File: src/rtl/mcu_pkg.sv
// Shared definitions for the MCU execution unit: opcode encodings and the
// control state machine encoding.
package mcu_pkg;

  localparam int OP_W = 4;

  localparam logic [OP_W-1:0] OP_ADD   = 4'd0;
  localparam logic [OP_W-1:0] OP_SUB   = 4'd1;
  localparam logic [OP_W-1:0] OP_MUL   = 4'd2;
  localparam logic [OP_W-1:0] OP_DIV   = 4'd3;
  localparam logic [OP_W-1:0] OP_AND   = 4'd4;
  localparam logic [OP_W-1:0] OP_OR    = 4'd5;
  localparam logic [OP_W-1:0] OP_XOR   = 4'd6;
  localparam logic [OP_W-1:0] OP_LOAD  = 4'd7;
  localparam logic [OP_W-1:0] OP_STORE = 4'd8;
  localparam logic [OP_W-1:0] OP_REM   = 4'd9;

  typedef enum logic [1:0] {
    S_IDLE,
    S_DIV,
    S_RESP
  } state_t;

endpackage

File: src/rtl/mcu_divider.sv
// Iterative restoring unsigned divider. One quotient bit is produced per
// clock; the first bit is produced in the start cycle itself, so done pulses
// for one cycle after DATA_W step edges. Divisor must be nonzero (the caller
// handles divide-by-zero without starting the divider).
module mcu_divider #(
  parameter int DATA_W = 32
) (
  input  logic              clk,
  input  logic              reset,
  input  logic              start,
  input  logic [DATA_W-1:0] dividend,
  input  logic [DATA_W-1:0] divisor,
  output logic              busy,
  output logic              done,
  output logic [DATA_W-1:0] quotient,
  output logic [DATA_W-1:0] remainder
);

  localparam int CNT_W = $clog2(DATA_W);

  logic [DATA_W-1:0] quo_q;
  logic [DATA_W-1:0] rem_q;
  logic [DATA_W-1:0] dsr_q;
  logic [CNT_W-1:0]  cnt_q;
  logic              busy_q;
  logic              done_q;

  logic [DATA_W-1:0] src_quo;
  logic [DATA_W-1:0] src_rem;
  logic [DATA_W-1:0] src_dsr;
  logic [DATA_W:0]   shifted;
  logic [DATA_W:0]   diff;
  logic              fits;

  // One restoring step; on start it operates on the fresh operands.
  always_comb begin
    // NOTE: every combinational output gets a default first so no path can leave it unassigned and infer a latch.
    src_quo = quo_q;
    src_rem = rem_q;
    src_dsr = dsr_q;
    if (start) begin
      src_quo = dividend;
      src_rem = '0;
      src_dsr = divisor;
    end
    shifted = {src_rem, src_quo[DATA_W-1]};
    diff    = shifted - {1'b0, src_dsr};
    fits    = (shifted >= {1'b0, src_dsr});
  end

  // Datapath and step counter; reset aborts any division in progress.
  always_ff @(posedge clk) begin
    // NOTE: sequential state uses non-blocking assignments so every register samples pre-edge values.
    if (!reset) begin
      quo_q  <= '0;
      rem_q  <= '0;
      dsr_q  <= '0;
      cnt_q  <= '0;
      busy_q <= 1'b0;
      done_q <= 1'b0;
    end else begin
      done_q <= 1'b0;
      if (start || busy_q) begin
        rem_q <= fits ? diff[DATA_W-1:0] : shifted[DATA_W-1:0];
        quo_q <= {src_quo[DATA_W-2:0], fits};
        dsr_q <= src_dsr;
      end
      if (start) begin
        cnt_q  <= CNT_W'(1);
        busy_q <= 1'b1;
      end else if (busy_q) begin
        cnt_q <= cnt_q + 1'b1;
        if (cnt_q == CNT_W'(DATA_W - 1)) begin
          busy_q <= 1'b0;
          done_q <= 1'b1;
        end
      end
    end
  end

  assign busy      = busy_q;
  assign done      = done_q;
  assign quotient  = quo_q;
  assign remainder = rem_q;

endmodule

File: src/rtl/mcu_exec_unit.sv
// Handshaked MCU execution unit: single-cycle ALU ops, iterative divide and
// remainder, and load/store to an internal data memory. One command in
// flight at a time; one registered response per command.
module mcu_exec_unit
  import mcu_pkg::*;
#(
  parameter int DATA_W    = 32,
  parameter int MEM_DEPTH = 16,
  parameter int ADDR_W    = 4
) (
  input  logic              clk,
  input  logic              reset,
  input  logic              cmd_valid,
  output logic              cmd_ready,
  input  logic [OP_W-1:0]   cmd_op,
  input  logic [DATA_W-1:0] cmd_a,
  input  logic [DATA_W-1:0] cmd_b,
  input  logic [ADDR_W-1:0] cmd_addr,
  output logic              rsp_valid,
  input  logic              rsp_ready,
  output logic [DATA_W-1:0] rsp_data,
  output logic              rsp_err,
  output logic              rsp_ovf
);

  localparam int MEM_AW = (MEM_DEPTH > 1) ? $clog2(MEM_DEPTH) : 1;

  state_t state_q;
  state_t state_d;

  logic              accept;
  logic              div_op;
  logic              div_start;
  logic              div_busy;
  logic              div_done;
  logic [DATA_W-1:0] div_quo;
  logic [DATA_W-1:0] div_rem;
  logic              is_rem_q;

  logic              addr_ok;
  logic [MEM_AW-1:0] mem_idx;
  logic              mem_we;
  logic [DATA_W-1:0] mem [MEM_DEPTH];

  logic [DATA_W:0]     sum;
  logic [2*DATA_W-1:0] prod;
  logic [DATA_W-1:0]   res_data;
  logic                res_err;
  logic                res_ovf;

  assign div_op  = (cmd_op == OP_DIV) || (cmd_op == OP_REM);
  assign addr_ok = (int'(cmd_addr) < MEM_DEPTH);
  assign mem_idx = cmd_addr[MEM_AW-1:0];
  assign sum     = {1'b0, cmd_a} + {1'b0, cmd_b};
  assign prod    = {{DATA_W{1'b0}}, cmd_a} * {{DATA_W{1'b0}}, cmd_b};

  // Control state register.
  always_ff @(posedge clk) begin
    if (!reset) state_q <= S_IDLE;
    else        state_q <= state_d;
  end

  // Next-state decode.
  always_comb begin
    state_d = state_q;
    case (state_q)
      S_IDLE: if (accept) state_d = div_start ? S_DIV : S_RESP;
      // The divider cannot stop without done; fall back to IDLE if it ever does.
      S_DIV:  if (div_done) state_d = S_RESP;
              else if (!div_busy) state_d = S_IDLE;
      S_RESP: if (rsp_ready) state_d = S_IDLE;
      default: state_d = S_IDLE;
    endcase
  end

  // State-decoded controls: handshake, divider launch and memory write.
  always_comb begin
    cmd_ready = (state_q == S_IDLE);
    accept    = cmd_valid && cmd_ready;
    div_start = accept && div_op && (cmd_b != '0);
    mem_we    = accept && reset && (cmd_op == OP_STORE) && addr_ok;
  end

  // Single-cycle result for every non-running command.
  always_comb begin
    res_data = '0;
    res_err  = 1'b0;
    res_ovf  = 1'b0;
    case (cmd_op)
      OP_ADD: begin
        res_data = sum[DATA_W-1:0];
        res_ovf  = sum[DATA_W];
      end
      OP_SUB: begin
        res_data = cmd_a - cmd_b;
        res_ovf  = (cmd_a < cmd_b);
      end
      OP_MUL: begin
        res_data = prod[DATA_W-1:0];
        res_ovf  = |prod[2*DATA_W-1:DATA_W];
      end
      // Only reached with a zero divisor; nonzero divisors go to the divider.
      OP_DIV: begin
        res_data = '1;
        res_err  = 1'b1;
      end
      OP_REM: begin
        res_data = cmd_a;
        res_err  = 1'b1;
      end
      OP_AND: res_data = cmd_a & cmd_b;
      OP_OR:  res_data = cmd_a | cmd_b;
      OP_XOR: res_data = cmd_a ^ cmd_b;
      OP_LOAD: begin
        if (addr_ok) res_data = mem[mem_idx];
        else         res_err  = 1'b1;
      end
      OP_STORE: begin
        if (addr_ok) res_data = cmd_a;
        else         res_err  = 1'b1;
      end
      default: res_err = 1'b1;
    endcase
  end

  // Registered response; held stable until the consumer takes it.
  always_ff @(posedge clk) begin
    if (!reset) begin
      rsp_valid <= 1'b0;
      rsp_data  <= '0;
      rsp_err   <= 1'b0;
      rsp_ovf   <= 1'b0;
      is_rem_q  <= 1'b0;
    end else begin
      case (state_q)
        S_IDLE: begin
          if (accept) is_rem_q <= (cmd_op == OP_REM);
          if (accept && !div_start) begin
            rsp_valid <= 1'b1;
            rsp_data  <= res_data;
            rsp_err   <= res_err;
            rsp_ovf   <= res_ovf;
          end
        end
        S_DIV: begin
          if (div_done) begin
            rsp_valid <= 1'b1;
            rsp_data  <= is_rem_q ? div_rem : div_quo;
            rsp_err   <= 1'b0;
            rsp_ovf   <= 1'b0;
          end
        end
        S_RESP: if (rsp_ready) rsp_valid <= 1'b0;
        default: rsp_valid <= 1'b0;
      endcase
    end
  end

  // Data memory write port.
  always_ff @(posedge clk) begin
    // NOTE: memory arrays are deliberately not reset so they map onto RAM and keep contents across reset.
    if (mem_we) mem[mem_idx] <= cmd_a;
  end

  mcu_divider #(
    .DATA_W (DATA_W)
  ) u_divider (
    .clk       (clk),
    .reset     (reset),
    .start     (div_start),
    .dividend  (cmd_a),
    .divisor   (cmd_b),
    .busy      (div_busy),
    .done      (div_done),
    .quotient  (div_quo),
    .remainder (div_rem)
  );

endmodule

File: config.mk
export PLATFORM = ihp-sg13g2
export DESIGN_NAME = mcu_exec_unit
export DESIGN_NICKNAME = d
export VERILOG_FILES = /design/src/rtl/mcu_pkg.sv /design/src/rtl/mcu_divider.sv /design/src/rtl/mcu_exec_unit.sv
export SDC_FILE = /design/constraint.sdc
export NUM_CORES = 2
export LEC_CHECK = 0
export BUFFER_PORTS_ARGS = -buffer_cell sg13g2_buf_2
export CORE_MARGIN = 20
export CORE_UTILIZATION = 40
export CTS_CLUSTER_SIZE = 4
export DETAILED_ROUTE_END_ITERATION = 8
export GPL_TIMING_DRIVEN = 0
export PLACE_DENSITY = 0.65
export SLEW_MARGIN = 30
export SYNTH_ARGS = -nofsm -noshare
export SYNTH_HDL_FRONTEND = slang
export SYNTH_SLANG_ARGS = --single-unit
File: constraint.sdc
create_clock -name clk -period 11.41 [get_ports clk]
set_input_delay 0 -clock clk [delete_from_list [all_inputs] [get_ports clk]]
set_output_delay 0 -clock clk [all_outputs]
set_load 0.05 [all_outputs]
File: ihp-sg13g2_excerpts/config.mk
# Some lines of ihp-sg13g2/config.mk
# The design's config.mk overrides what is set with ?=.
export DONT_USE_CELLS += \
sg13g2_lgcp_1 \
sg13g2_sighold \
sg13g2_slgcp_1 \
sg13g2_dfrbp_2
export CORE_MARGIN ?= 17.5
export PLACE_DENSITY ?= 0.65
export MIN_ROUTING_LAYER    ?= Metal2
export MAX_ROUTING_LAYER    ?= Metal5
File: ihp-sg13g2_excerpts/tech.lef
# Some lines of ihp-sg13g2/lef/sg13g2_tech.lef
LAYER Metal1
  TYPE ROUTING ;
  DIRECTION HORIZONTAL ;
  PITCH 0.42 ;
  WIDTH 0.16 ;
END Metal1
LAYER Metal2
  TYPE ROUTING ;
  DIRECTION VERTICAL ;
  PITCH 0.48 ;
  WIDTH 0.20 ;
END Metal2
LAYER Metal3
  TYPE ROUTING ;
  DIRECTION HORIZONTAL ;
  PITCH 0.42 ;
  WIDTH 0.20 ;
END Metal3
LAYER Metal4
  TYPE ROUTING ;
  DIRECTION VERTICAL ;
  PITCH 0.48 ;
  WIDTH 0.20 ;
END Metal4
LAYER Metal5
  TYPE ROUTING ;
  DIRECTION HORIZONTAL ;
  PITCH 0.42 ;
  WIDTH 0.20 ;
END Metal5
# Some lines of ihp-sg13g2/lef/sg13g2_stdcell.lef
SITE CoreSite
  CLASS CORE ;
  SIZE 0.48 BY 3.78 ;
END CoreSite
File: ihp-sg13g2_excerpts/setRC.tcl
# Some lines of ihp-sg13g2/setRC.tcl
# Resistance in kohm and capacitance in pF, per um of wire. Final timing uses extracted values instead.
set_layer_rc -layer Metal2 -resistance 2.53519E-03 -capacitance 1.69121E-04
set_layer_rc -layer Metal3 -resistance 1.54329E-03 -capacitance 1.82832E-04
set_layer_rc -layer Metal4 -resistance 6.31424E-04 -capacitance 1.66454E-04
set_layer_rc -layer Metal5 -resistance 6.84051E-04 -capacitance 8.57431E-05
set_wire_rc -signal -resistance 2.07259E-03 -capacitance 1.73072E-04
set_wire_rc -clock -resistance 2.48603E-03 -capacitance 1.44812E-04
File: ihp-sg13g2_excerpts/cells.lib
/* Parts of the Liberty data used for synthesis and timing (excerpt, values as in the source).
   Cells: for some kinds of gate, the type with the most total area after synthesis. It also covers
   part of the worst setup path after layout. Delay tables are given for some arcs of that path, cut
   to the rows and columns near its slews and loads. Other cells, attributes and tables are omitted.
   */
/* ihp-sg13g2/lib/sg13g2_stdcell_typ_1p20V_25C.lib */
library (sg13g2_stdcell_typ_1p20V_25C) {
  delay_model : table_lookup;
  capacitive_load_unit (1,pf);
  leakage_power_unit : "1pW";
  time_unit : "1ns";
  voltage_unit : "1V";
  input_threshold_pct_fall : 50;
  input_threshold_pct_rise : 50;
  nom_temperature : 25;
  nom_voltage : 1.2;
  output_threshold_pct_fall : 50;
  output_threshold_pct_rise : 50;
  slew_lower_threshold_pct_fall : 20;
  slew_lower_threshold_pct_rise : 20;
  slew_upper_threshold_pct_fall : 80;
  slew_upper_threshold_pct_rise : 80;
  operating_conditions (sg13g2_stdcell_typ_1p20V_25C) {
    process : 1;
    temperature : 25;
    voltage : 1.2;
  }
  lu_table_template (TIMING_DELAY_7x7ds1) {
    variable_1 : input_net_transition;
    variable_2 : total_output_net_capacitance;
  }
  cell (sg13g2_a21oi_2) {
    area : 14.5152;
    pin (Y) {
      direction : "output";
      function : "!((A1*A2)+B1)";
      timing () {
        related_pin : "A2";
        timing_sense : negative_unate;
        timing_type : combinational;
        cell_fall (TIMING_DELAY_7x7ds1) {
          index_1 ("0.0186, 0.0966, 0.174");
          index_2 ("0.001, 0.0468");
          values ( \
            "0.0407251, 0.137925", \
            "0.0687005, 0.175312", \
            "0.0866366, 0.20758" \
          );
        }
      }
    }
    pin (A1) {
      direction : "input";
      capacitance : 0.00581304;
    }
    pin (A2) {
      direction : "input";
      capacitance : 0.00608028;
    }
    pin (B1) {
      direction : "input";
      capacitance : 0.00564011;
    }
  }
  cell (sg13g2_dfrbpq_1) {
    area : 48.9888;
    cell_leakage_power : 510.516;
    pin (Q) {
      direction : "output";
      function : "IQ";
    }
    pin (CLK) {
      direction : "input";
      capacitance : 0.00276968;
    }
    pin (D) {
      direction : "input";
      capacitance : 0.00141962;
    }
    pin (RESET_B) {
      direction : "input";
      capacitance : 0.00508666;
    }
    ff (IQ,IQN) {
      clear : "RESET_B'";
      clocked_on : "CLK";
      next_state : "D";
    }
  }
  cell (sg13g2_mux2_1) {
    area : 18.144;
    cell_leakage_power : 246.339;
    pin (X) {
      direction : "output";
      function : "(!S*A0)+(S*A1)";
    }
    pin (A0) {
      direction : "input";
      capacitance : 0.00278055;
    }
    pin (A1) {
      direction : "input";
      capacitance : 0.00288461;
    }
    pin (S) {
      direction : "input";
      capacitance : 0.00505031;
    }
  }
  cell (sg13g2_nand2_1) {
    area : 7.2576;
    cell_leakage_power : 81.2456;
    pin (Y) {
      direction : "output";
      function : "!(A*B)";
    }
    pin (A) {
      direction : "input";
      capacitance : 0.00288593;
    }
    pin (B) {
      direction : "input";
      capacitance : 0.00297812;
    }
  }
  cell (sg13g2_nand4_1) {
    area : 10.8864;
    pin (Y) {
      direction : "output";
      function : "!(A*B*C*D)";
      timing () {
        related_pin : "C";
        timing_sense : negative_unate;
        timing_type : combinational;
        cell_fall (TIMING_DELAY_7x7ds1) {
          index_1 ("0.174, 0.3294");
          index_2 ("0.001, 0.0234");
          values ( \
            "0.122763, 0.31317", \
            "0.149237, 0.359991" \
          );
        }
      }
    }
    pin (A) {
      direction : "input";
      capacitance : 0.00287103;
    }
    pin (B) {
      direction : "input";
      capacitance : 0.00301034;
    }
    pin (C) {
      direction : "input";
      capacitance : 0.00302907;
    }
    pin (D) {
      direction : "input";
      capacitance : 0.00299934;
    }
  }
  cell (sg13g2_nor3_2) {
    area : 16.3296;
    pin (Y) {
      direction : "output";
      function : "!(A+B+C)";
      timing () {
        related_pin : "A";
        timing_sense : negative_unate;
        timing_type : combinational;
        cell_rise (TIMING_DELAY_7x7ds1) {
          index_1 ("0.0966, 0.174, 0.3294, 0.6408");
          index_2 ("0.001, 0.0468");
          values ( \
            "0.0948904, 0.301871", \
            "0.109775, 0.323608", \
            "0.128533, 0.362803", \
            "0.149125, 0.428172" \
          );
        }
      }
    }
    pin (A) {
      direction : "input";
      capacitance : 0.00575969;
    }
    pin (B) {
      direction : "input";
      capacitance : 0.0057518;
    }
    pin (C) {
      direction : "input";
      capacitance : 0.00557185;
    }
  }
  cell (sg13g2_o21ai_1) {
    area : 9.072;
    cell_leakage_power : 126.64;
    pin (Y) {
      direction : "output";
      function : "!((A1+A2)*B1)";
    }
    pin (A1) {
      direction : "input";
      capacitance : 0.00337155;
    }
    pin (A2) {
      direction : "input";
      capacitance : 0.0033406;
    }
    pin (B1) {
      direction : "input";
      capacitance : 0.00320963;
    }
  }
  cell (sg13g2_or4_1) {
    area : 14.5152;
    pin (X) {
      direction : "output";
      function : "(A+B+C+D)";
      timing () {
        related_pin : "B";
        timing_sense : positive_unate;
        timing_type : combinational;
        cell_fall (TIMING_DELAY_7x7ds1) {
          index_1 ("0.174, 0.3294, 0.6408");
          index_2 ("0.001, 0.0234, 0.039");
          values ( \
            "0.227657, 0.315357, 0.35701", \
            "0.258387, 0.349032, 0.391333", \
            "0.302247, 0.398725, 0.442148" \
          );
        }
      }
    }
    pin (A) {
      direction : "input";
      capacitance : 0.00258785;
    }
    pin (B) {
      direction : "input";
      capacitance : 0.00249715;
    }
    pin (C) {
      direction : "input";
      capacitance : 0.00246439;
    }
    pin (D) {
      direction : "input";
      capacitance : 0.00238229;
    }
  }
  cell (sg13g2_xnor2_1) {
    area : 14.5152;
    cell_leakage_power : 194.767;
    pin (Y) {
      direction : "output";
      function : "!(A^B)";
    }
    pin (A) {
      direction : "input";
      capacitance : 0.00562179;
    }
    pin (B) {
      direction : "input";
      capacitance : 0.00508831;
    }
  }
}
== Word level (Yosys, flattened, before mapping) ==
Memories as Yosys holds them, arrays and structs flattened.
Cells that the tools add are included.

* Bits in writable memories: 512
* Register bits after elaboration: 141
* Memories kept: 1
* Word-level logic and storage cells: 100
* Input port bits: 76

* Bitwise operators: 5
* Equal/unequal tests: 17
* Muxes and demuxes: 34
* Order comparisons: 2
* Multiply operators: 1
* Reduce and logical (&&, ||, !) cells: 23
* Add/sub/neg operators: 4

{| class="wikitable"
|+ Memory list
! memory !! words !! bits a word !! rd ports !! clocked after memory_dff !! wr ports !! RTL line !! RTL
|-
| mem || 16 || 32 || 1 || 0 || 1 || mcu_exec_unit.sv:43 || <nowiki>logic [DATA_W-1:0] mem [MEM_DEPTH];</nowiki>
|}

{| class="wikitable"
|+ Operator list
! cell !! count
|-
| $pmux 32 s9 || 1
|-
| $mux 32 || 7
|-
| $mul 32x32->64 || 1
|-
| $pmux 32 s2 || 1
|-
| $sub 32x32->32 || 2
|-
| $add 32x32->33 || 1
|-
| $ge 33x32->1 || 1
|-
| $and 32x32->32 || 1
|-
| $lt 32x32->1 || 1
|-
| $or 32x32->32 || 1
|-
| $reduce_bool 32->1 || 1
|-
| $reduce_or 32->1 || 1
|-
| $xor 32x32->32 || 1
|-
| $eq 4x3->1 const B || 4
|-
| $mux 1 || 15
|-
| $mux 2 || 5
|-
| $reduce_and 3->1 || 3
|-
| $eq 4x2->1 const B || 2
|-
| $eq 4x4->1 const B || 2
|-
| $reduce_or 8->1 || 1
|-
| $logic_and 1x1->1 || 6
|-
| $ne 2x1->1 const B || 3
|-
| $pmux 1 s3 || 2
|-
| $pmux 2 s3 || 1
|-
| other kinds (17) || 22
|}

== Depth between registers and ports, before layout ==
* Depth after elaboration: 8
* Mapped depth: 49
* Gate-level depth less buffers: 35

== Hierarchy ==
Synthesis repeated with hierarchy kept, for this count alone.

* Cells, all modules: 12202
* Area total of the unflattened synthesis: 153876.0 um^2

{| class="wikitable"
|+ By module, submodules not included
! module !! times used !! cells an instance !! area an instance (um^2)
|-
| mcu_exec_unit || 1 || 11147 || 139559.0
|-
| mcu_divider || 1 || 1055 || 14317.0
|}

== Worst setup path before layout ==
No wires, ideal clock.

* Path kind: reg-to-reg
* Start: reg state_q[1]
* End: reg u_divider.rem_q[31] (netlist: u_divider.remainder[31])
* Setup slack: 6.527 ns
* Stages on the path, launching flop included: 47
* Data arrival time: 4.758 ns
* Clock period less this slack: 4.883 ns
* Data required time: 11.285 ns
* Path through: dfrbpq_1 > buf_8 > nor2_1 > nand2_2 > nor4_1 > buf_4 > nand2_1 > buf_4 > mux2_1 > o21ai_1 > a22oi_1 > o21ai_1 > a22oi_1 > o21ai_1 > a22oi_1 > o21ai_1 > buf_2 > nand3b_1 > [11 not listed] > nor2b_2 > a21o_1 > buf_4 > o21ai_1 > nand2_1 > a21oi_1 > and2_1 > buf_2 > a22oi_1 > o21ai_1 > buf_2 > or2_1 > and2_1 > buf_2 > xnor2_1 > o21ai_1 > nand2_1 > a21oi_1

* Cells in the longest elaborated chain, start to end: 7
* Elaborated cells between the ends (all ways): 11
* Those cells by class: 1 x add/sub; 1 x order compare; 4 x mux; 5 x reduce/logical

{| class="wikitable"
|+ RTL lines
! item !! RTL line !! RTL
|-
| start: declaration || mcu_exec_unit.sv:28 || <nowiki>state_t state_q;</nowiki>
|-
| start signal: assignment || mcu_exec_unit.sv:60 || <nowiki>else state_q <= state_d;</nowiki>
|-
| $logic_not 2->1 * || mcu_exec_unit.sv:78 || <nowiki>cmd_ready = (state_q == S_IDLE);</nowiki>
|-
| named net cmd_ready || mcu_exec_unit.sv:14 || <nowiki>output logic cmd_ready,</nowiki>
|-
| $logic_and 1x1->1 * || mcu_exec_unit.sv:79 || <nowiki>accept = cmd_valid && cmd_ready;</nowiki>
|-
| $logic_and 1x1->1 * (2 in a row) || mcu_exec_unit.sv:80 || <nowiki>div_start = accept && div_op && (cmd_b != '0);</nowiki>
|-
| $mux 32 || mcu_divider.sv:41 || <nowiki>if (start) begin</nowiki>
|-
| $sub 32x32->32 or $ge 33x32->1 (tied branches) || mcu_divider.sv:47, mcu_divider.sv:48 ||
|-
| $mux 32 || mcu_divider.sv:64 || <nowiki>rem_q <= fits ? diff[DATA_W-1:0] : shifted[DATA_W-1:0];</nowiki>
|-
| end signal: assignment || mcu_divider.sv:64 ||
|-
| end: declaration || mcu_divider.sv:22 || <nowiki>logic [DATA_W-1:0] rem_q;</nowiki>
|}

The timed path passes the listed nets; every way through them passes the cells marked *.
A chain may end at the register's enable or synchronous reset.

== Worst setup path after layout ==
* Start: in cmd_a[4]
* End: reg rsp_ovf

* Cells in the longest elaborated chain, start to end: 5
* Elaborated cells between the ends (all ways): 7
* Those cells by class: 1 x add/sub; 1 x mul; 1 x order compare; 3 x mux; 1 x reduce/logical

{| class="wikitable"
|+ RTL lines
! item !! RTL line !! RTL
|-
| start: declaration || mcu_exec_unit.sv:16 || <nowiki>input logic [DATA_W-1:0] cmd_a,</nowiki>
|-
| $mul 32x32->64 || mcu_exec_unit.sv:55 || <nowiki>assign prod = {{DATA_W{1'b0}}, cmd_a} * {{DATA_W{1'b0}}, cmd_b};</nowiki>
|-
| $reduce_or 32->1 || mcu_exec_unit.sv:100 || <nowiki>res_ovf = |prod[2*DATA_W-1:DATA_W];</nowiki>
|-
| $pmux 1 s3 * || mcu_exec_unit.sv:89 || <nowiki>case (cmd_op)</nowiki>
|-
| $mux 1 * || mcu_exec_unit.sv:138 || <nowiki>if (accept && !div_start) begin</nowiki>
|-
| $pmux 1 s2 * || mcu_exec_unit.sv:135 || <nowiki>case (state_q)</nowiki>
|-
| end signal: assignment || mcu_exec_unit.sv:142 || <nowiki>rsp_ovf <= res_ovf;</nowiki>
|-
| end: declaration || mcu_exec_unit.sv:23 || <nowiki>output logic rsp_ovf</nowiki>
|}

Mark *: on every way between the ends. The rest lies on a longest branch, timed or not. The select of a mux whose other input is x is not followed.

== Cells and area after synthesis, for the excerpt's cell types ==
{| class="wikitable"
|+ Cells by type
! cell type !! count !! area of all instances (um^2)
|-
| dfrbpq_1 || 653 || 31989.7
|-
| xnor2_1 || 1483 || 21526.0
|-
| nand2_1 || 1961 || 14232.2
|-
| o21ai_1 || 1121 || 10169.7
|-
| mux2_1 || 421 || 7638.6
|-
| nand4_1 || 225 || 2449.4
|-
| a21oi_2 || 22 || 319.3
|-
| nor3_2 || 8 || 130.6
|-
| or4_1 || 9 || 130.6
|-
| types not in the excerpt (36) || 6074 || 68075.8
|-
| total || 11977 || 156662.0
|}

== Slew, load and delay along the final worst setup path ==
Loads are pin plus wire capacitance. Wire resistance can move a delay away from a plain table lookup.

* Path kind: input-to-reg
* Input arrival: 0.0000 ns

{| class="wikitable"
|+ Arcs
! cell type !! pins !! edge in and out !! input wire delay (ns) !! input transition (ns) !! output load (pF) !! arc delay (ns)
|-
| buf_8 || A -> X || rise -> rise || 0.0002 || 0.0004 || 0.0116 || 0.0511
|-
| buf_1 || A -> X || rise -> rise || 0.0001 || 0.0184 || 0.0581 || 0.2116
|-
| buf_8 || A -> X || rise -> rise || 0.0006 || 0.2407 || 0.0450 || 0.1510
|-
| buf_1 || A -> X || rise -> rise || 0.0014 || 0.0437 || 0.1293 || 0.4159
|-
| buf_16 || A -> X || rise -> rise || 0.0104 || 0.5276 || 0.0438 || 0.1944
|-
| buf_1 || A -> X || rise -> rise || 0.0004 || 0.0464 || 0.0951 || 0.3263
|-
| buf_8 || A -> X || rise -> rise || 0.0016 || 0.3890 || 0.0202 || 0.1717
|-
| buf_1 || A -> X || rise -> rise || 0.0001 || 0.0402 || 0.0629 || 0.2341
|-
| nand2_1 || B -> Y || rise -> fall || 0.0011 || 0.2599 || 0.0109 || 0.1461
|-
| xnor2_1 || A -> Y || fall -> rise || 0.0000 || 0.1283 || 0.0194 || 0.2047
|-
| xnor2_1 || A -> Y || rise -> rise || 0.0004 || 0.1886 || 0.0282 || 0.2790
|-
| xor2_1 || A -> X || rise -> rise || 0.0009 || 0.2601 || 0.0138 || 0.2293
|-
| [18 not listed] || n/a || n/a || n/a || n/a || n/a || n/a
|-
| a21oi_1 || A1 -> Y || fall -> rise || 0.0003 || 0.0423 || 0.0053 || 0.0803
|-
| o21ai_1 || A1 -> Y || rise -> fall || 0.0000 || 0.0846 || 0.0266 || 0.1842
|-
| mux2_1 || S -> X || fall -> rise || 0.0003 || 0.1690 || 0.0054 || 0.1820
|-
| nand4_1 || A -> Y || rise -> fall || 0.0000 || 0.0440 || 0.0204 || 0.2223
|-
| or4_1 || B -> X || fall -> fall || 0.0009 || 0.2498 || 0.0064 || 0.2641
|-
| nor4_2 || A -> Y || fall -> rise || 0.0000 || 0.0532 || 0.0104 || 0.1790
|-
| nand4_1 || A -> Y || rise -> fall || 0.0002 || 0.1513 || 0.0067 || 0.1461
|-
| nor4_2 || B -> Y || fall -> rise || 0.0001 || 0.1232 || 0.0133 || 0.2119
|-
| nand4_1 || C -> Y || rise -> fall || 0.0003 || 0.1754 || 0.0192 || 0.2779
|-
| nor3_2 || A -> Y || fall -> rise || 0.0006 || 0.2458 || 0.0292 || 0.2552
|-
| a21o_2 || A1 -> X || rise -> rise || 0.0016 || 0.2217 || 0.0112 || 0.1814
|-
| a21oi_2 || A2 -> Y || rise -> fall || 0.0002 || 0.0455 || 0.0020 || 0.0525
|}

* Data arrival time: 8.3277 ns
* Data required time: 11.6993 ns
* Setup slack: 3.3716 ns

==> metrics.txt <==
# TYPE chip_impl_metric gauge
chip_impl_info{name="timing.critical_path.to_type",value="register"} 1
chip_impl_metric{name="grt_start_max_net_pins",unit=""} 17
chip_impl_metric{name="post_route_cells_drive_above_1_share",unit=""} 0.07649
chip_impl_metric{name="max-clock-path-buffers",unit=""} 4
chip_impl_metric{name="crit_fanout",unit=""} 8
chip_impl_metric{name="hold_viol_final",unit=""} 0
chip_impl_info{name="path_common_cell",value="xnor2_1"} 1
chip_impl_metric{name="synthesis.yosys.warnings",unit=""} 1
chip_impl_info{name="cts_root_buffer",value="buf_16"} 1
chip_impl_metric{name="totalNegativeSetupSlack",unit="ns"} 0
chip_impl_info{name="start_kind",value="input pin"} 1
chip_impl_metric{name="drc",unit=""} 0
chip_impl_metric{name="data_arrival_critical_path",unit="ns"} 8.33
chip_impl_metric{name="die_y",unit="um"} 665.8
chip_impl_metric{name="syn-mean-instance-area",unit="um^2"} 13.08
chip_impl_info{name="result_of_the_run",value="complete, but fails checks"} 1
chip_impl_metric{name="die_w",unit="um"} 665.8
chip_impl_metric{name="cts_repair_resize_count",unit=""} 0
chip_impl_info{name="cp_max_stage_cell",value="buf_1"} 1
chip_impl_metric{name="avgRoutedWirePerCell",unit="um"} 38.79
chip_impl_metric{name="min_period_over_period",unit=""} 0.7045
chip_impl_metric{name="finish.net_count",unit=""} 13680
chip_impl_metric{name="via_count",unit=""} 92590
chip_impl_info{name="worst-setup-path-type",value="in -> reg"} 1
chip_impl_metric{name="area_delta_synth_final",unit="%"} 12.92
chip_impl_metric{name="placement_rows",unit=""} 164
chip_impl_metric{name="synthCells",unit=""} 11980
chip_impl_metric{name="grt-ovfl-total",unit=""} 0
chip_impl_metric{name="max_slew.worst_pin.slew",unit="ns"} 1.458
chip_impl_info{name="tritoncts",value="built"} 1
chip_impl_metric{name="floorplan.initialDensity",unit=""} 0.4041
chip_impl_metric{name="dr.first_iter.drc_count",unit=""} 9097
chip_impl_metric{name="syn-cell-area",unit="um^2"} 156700
chip_impl_metric{name="synth.ff_latch_count",unit=""} 653
chip_impl_metric{name="synth_cell_type_count",unit=""} 45
chip_impl_metric{name="fraction_of_the_yosys_area_taken_by_sequential_cells",unit=""} 0.2042
chip_impl_metric{name="final.min_clock_period",unit="ns"} 8.038
chip_impl_metric{name="worst_path_largest_cell_delay",unit="ns"} 0.42
chip_impl_metric{name="hpwl",unit="um"} 446500
chip_impl_metric{name="cap_violations",unit=""} 0
chip_impl_metric{name="cts_hold_buffers",unit=""} 5
chip_impl_metric{name="skew",unit="ns"} 0.01885
chip_impl_metric{name="groute.usage.overall",unit=""} 0.1476
chip_impl_metric{name="fanout_violations",unit=""} 1
chip_impl_info{name="failed_checks",value="fanout limit"} 1
chip_impl_metric{name="setup_violations",unit=""} 0
chip_impl_metric{name="drtPass1Iterations",unit=""} 8
chip_impl_metric{name="fmax",unit="MHz"} 124.4
chip_impl_info{name="mostFrequentLayoutCells",value="nand2_1, buf_1, xnor2_1"} 1
chip_impl_metric{name="number_of_global_route_vias_before_repair",unit=""} 85130
chip_impl_metric{name="clk_latency",unit="ns"} 0.42
chip_impl_info{name="commonest_non_fill_non_tap_cell_in_the_layout",value="nand2_1"} 1
chip_impl_metric{name="grt_pass1_wl",unit="um"} 723900
chip_impl_metric{name="place.gp.congestion",unit=""} 0.5618
chip_impl_metric{name="io_buffer_count",unit=""} 45
chip_impl_metric{name="post_cts.repair.setup_buffers",unit=""} 0
chip_impl_info{name="ys.flop_type",value="dfrbpq_1"} 1
chip_impl_info{name="grt_setup_unrepaired",value="false"} 1
chip_impl_metric{name="clk_pin_slew_worst_paths",unit="ns"} 0.02
chip_impl_metric{name="timing_max_transition_violations_final",unit=""} 0
chip_impl_metric{name="worst-r2r-cell-count",unit=""} 47
chip_impl_info{name="worstHoldPathType",value="in -> reg"} 1
chip_impl_metric{name="viasPerCell",unit=""} 6.803
chip_impl_metric{name="io_pins",unit=""} 112
chip_impl_metric{name="hold-path-cell-count",unit=""} 5
chip_impl_metric{name="antenna_found_initial",unit=""} 11
chip_impl_metric{name="cts-buffers-inserted",unit=""} 213
chip_impl_metric{name="htreeDepth",unit=""} 5
chip_impl_metric{name="core",unit="um^2"} 387700
chip_impl_metric{name="slew-limit-headroom",unit=""} 0.4184
chip_impl_metric{name="drt_wl_total",unit="um"} 528000
chip_impl_metric{name="fp.dieArea",unit="um^2"} 443300
chip_impl_metric{name="required",unit="ns"} 11.70
chip_impl_metric{name="antenna_violating_nets_post_route",unit=""} 0
chip_impl_metric{name="n_tap_cell",unit=""} 0
chip_impl_metric{name="numClockSinks",unit=""} 653
worst max-delay path, delay by kind of cell:
family,cells,cell delay [ns]
AOI/OAI and AO/OA,9,1.47
xor gates and xnor gates,7,1.65
buffers and inverters,11,2.29
muxes,1,0.18
and+or+nand+nor,14,2.68
registers in the layout, indices dropped and copies added (netlist names):
register             flops
rsp_ovf                  1
rsp_err                  1
u_divider.done           1
u_divider.dsr_q         32
mem                    512
u_divider.cnt_q          5
is_rem_q                 1
rsp_valid                1
u_divider.busy           1
state_q                  2
rsp_data                32
u_divider.remainder     32
u_divider.quotient      32
metal layers:
| layer | up-vias | wire, um | track usage |
|---|---|---|---|
| Metal2 | 42680 | 216200 | 0.3202 |
| Metal1 | 43150 | - | - |
| Metal5 | - | 12630 | 0.009250 |
| Metal4 | 656 | 68780 | 0.03151 |
| Metal3 | 6104 | 230400 | 0.2385 |
synth_stat cells (9+ instances only):
master / number / share of area
buf_4: 131 / 0.012
nand2b_1: 275 / 0.016
nand3_1: 241 / 0.014
inv_1: 238 / 0.0083
buf_1: 805 / 0.037
xor2_1: 498 / 0.046
a22oi_1: 254 / 0.018
nor2b_1: 210 / 0.012
or4_1: 9 / 0.00083
or2_1: 241 / 0.014
buf_16: 36 / 0.010
dfrbpq_1: 653 / 0.20
buf_2: 234 / 0.014
xnor2_1: 1483 / 0.14
nand2_1: 1961 / 0.091
nor2_1: 683 / 0.032
and3_1: 37 / 0.0030
a221oi_1: 178 / 0.016
a21oi_2: 22 / 0.0020
a21oi_1: 711 / 0.041
nor4_1: 38 / 0.0026
nor3_1: 128 / 0.0074
and2_1: 277 / 0.016
mux4_1: 160 / 0.039
or3_1: 49 / 0.0040
and4_1: 32 / 0.0030
a21o_1: 214 / 0.017
nand4_1: 225 / 0.016
nand3b_1: 56 / 0.0045
buf_8: 272 / 0.041
o21ai_1: 1121 / 0.065
nand2_2: 32 / 0.0022
nor2_2: 10 / 0.00069
mux2_1: 421 / 0.049
and3_2: 10 / 0.00081
metrics by stage:
| stage | cells | util | instance area [um^2] | setup slack, ns | hold slack (ns) |
|---|---|---|---|---|---|
| detailed placement | 13390 | 0.4306 | 167000 | 2.970 | 0.2314 |
| finish | 13610 | 0.4563 | 176900 | 3.372 | 0.1116 |
| global placement | 12670 | 0.4173 | 161800 | 4.217 | 0.2286 |
| CTS | 13610 | 0.4563 | 176900 | 3.399 | 0.02766 |
| global route | 13610 | 0.4563 | 176900 | 2.899 | 0.03790 |
| floorplan | 12630 | - | 161400 | 6.527 | 0.1404 |
logic make-up after synthesis:
| group | share of synthesized area |
|---|---|
| simple gates | 0.2415 |
| compound gates | 0.1597 |
| xor+xnor | 0.1835 |
| buf+inv | 0.1231 |
| flops | 0.2042 |
| mux | 0.08793 |
| other cells | 0.00004633 |
final timing paths:
check / end / slack (ns) / start
worst max-delay path: rsp_ovf$_SDFFE_PN0P_ / 3.37 / cmd_a[4]
worst min-delay path: mem[14][0]$_DFFE_PP_ / 0.11 / reset
worst min register to register: mem[4][0]$_DFFE_PP_ / 0.28 / mem[4][0]$_DFFE_PP_
worst max register to register: u_divider.remainder[17]$_SDFFE_PN0P_ / 5.07 / state_q[0]$_SDFFE_PN0P_
area by class of cell:
type                            count  area, um^2
Fill cell                       23790      210800
Multi-Input combinational cell   9599      105400
Sequential cell                   653       31990
Buffer                           1478       17920
Clock buffer                      217        9843
Timing Repair Buffer              761        5650
Tie cell                          653        4739
Inverter                          246        1368
Clock inverter                      2       12.70
Antenna cell                        2       10.89
Power is left out: the tool's default activity adds up to more than one toggle a clock period on the data nets, which glitch-free logic cannot reach.
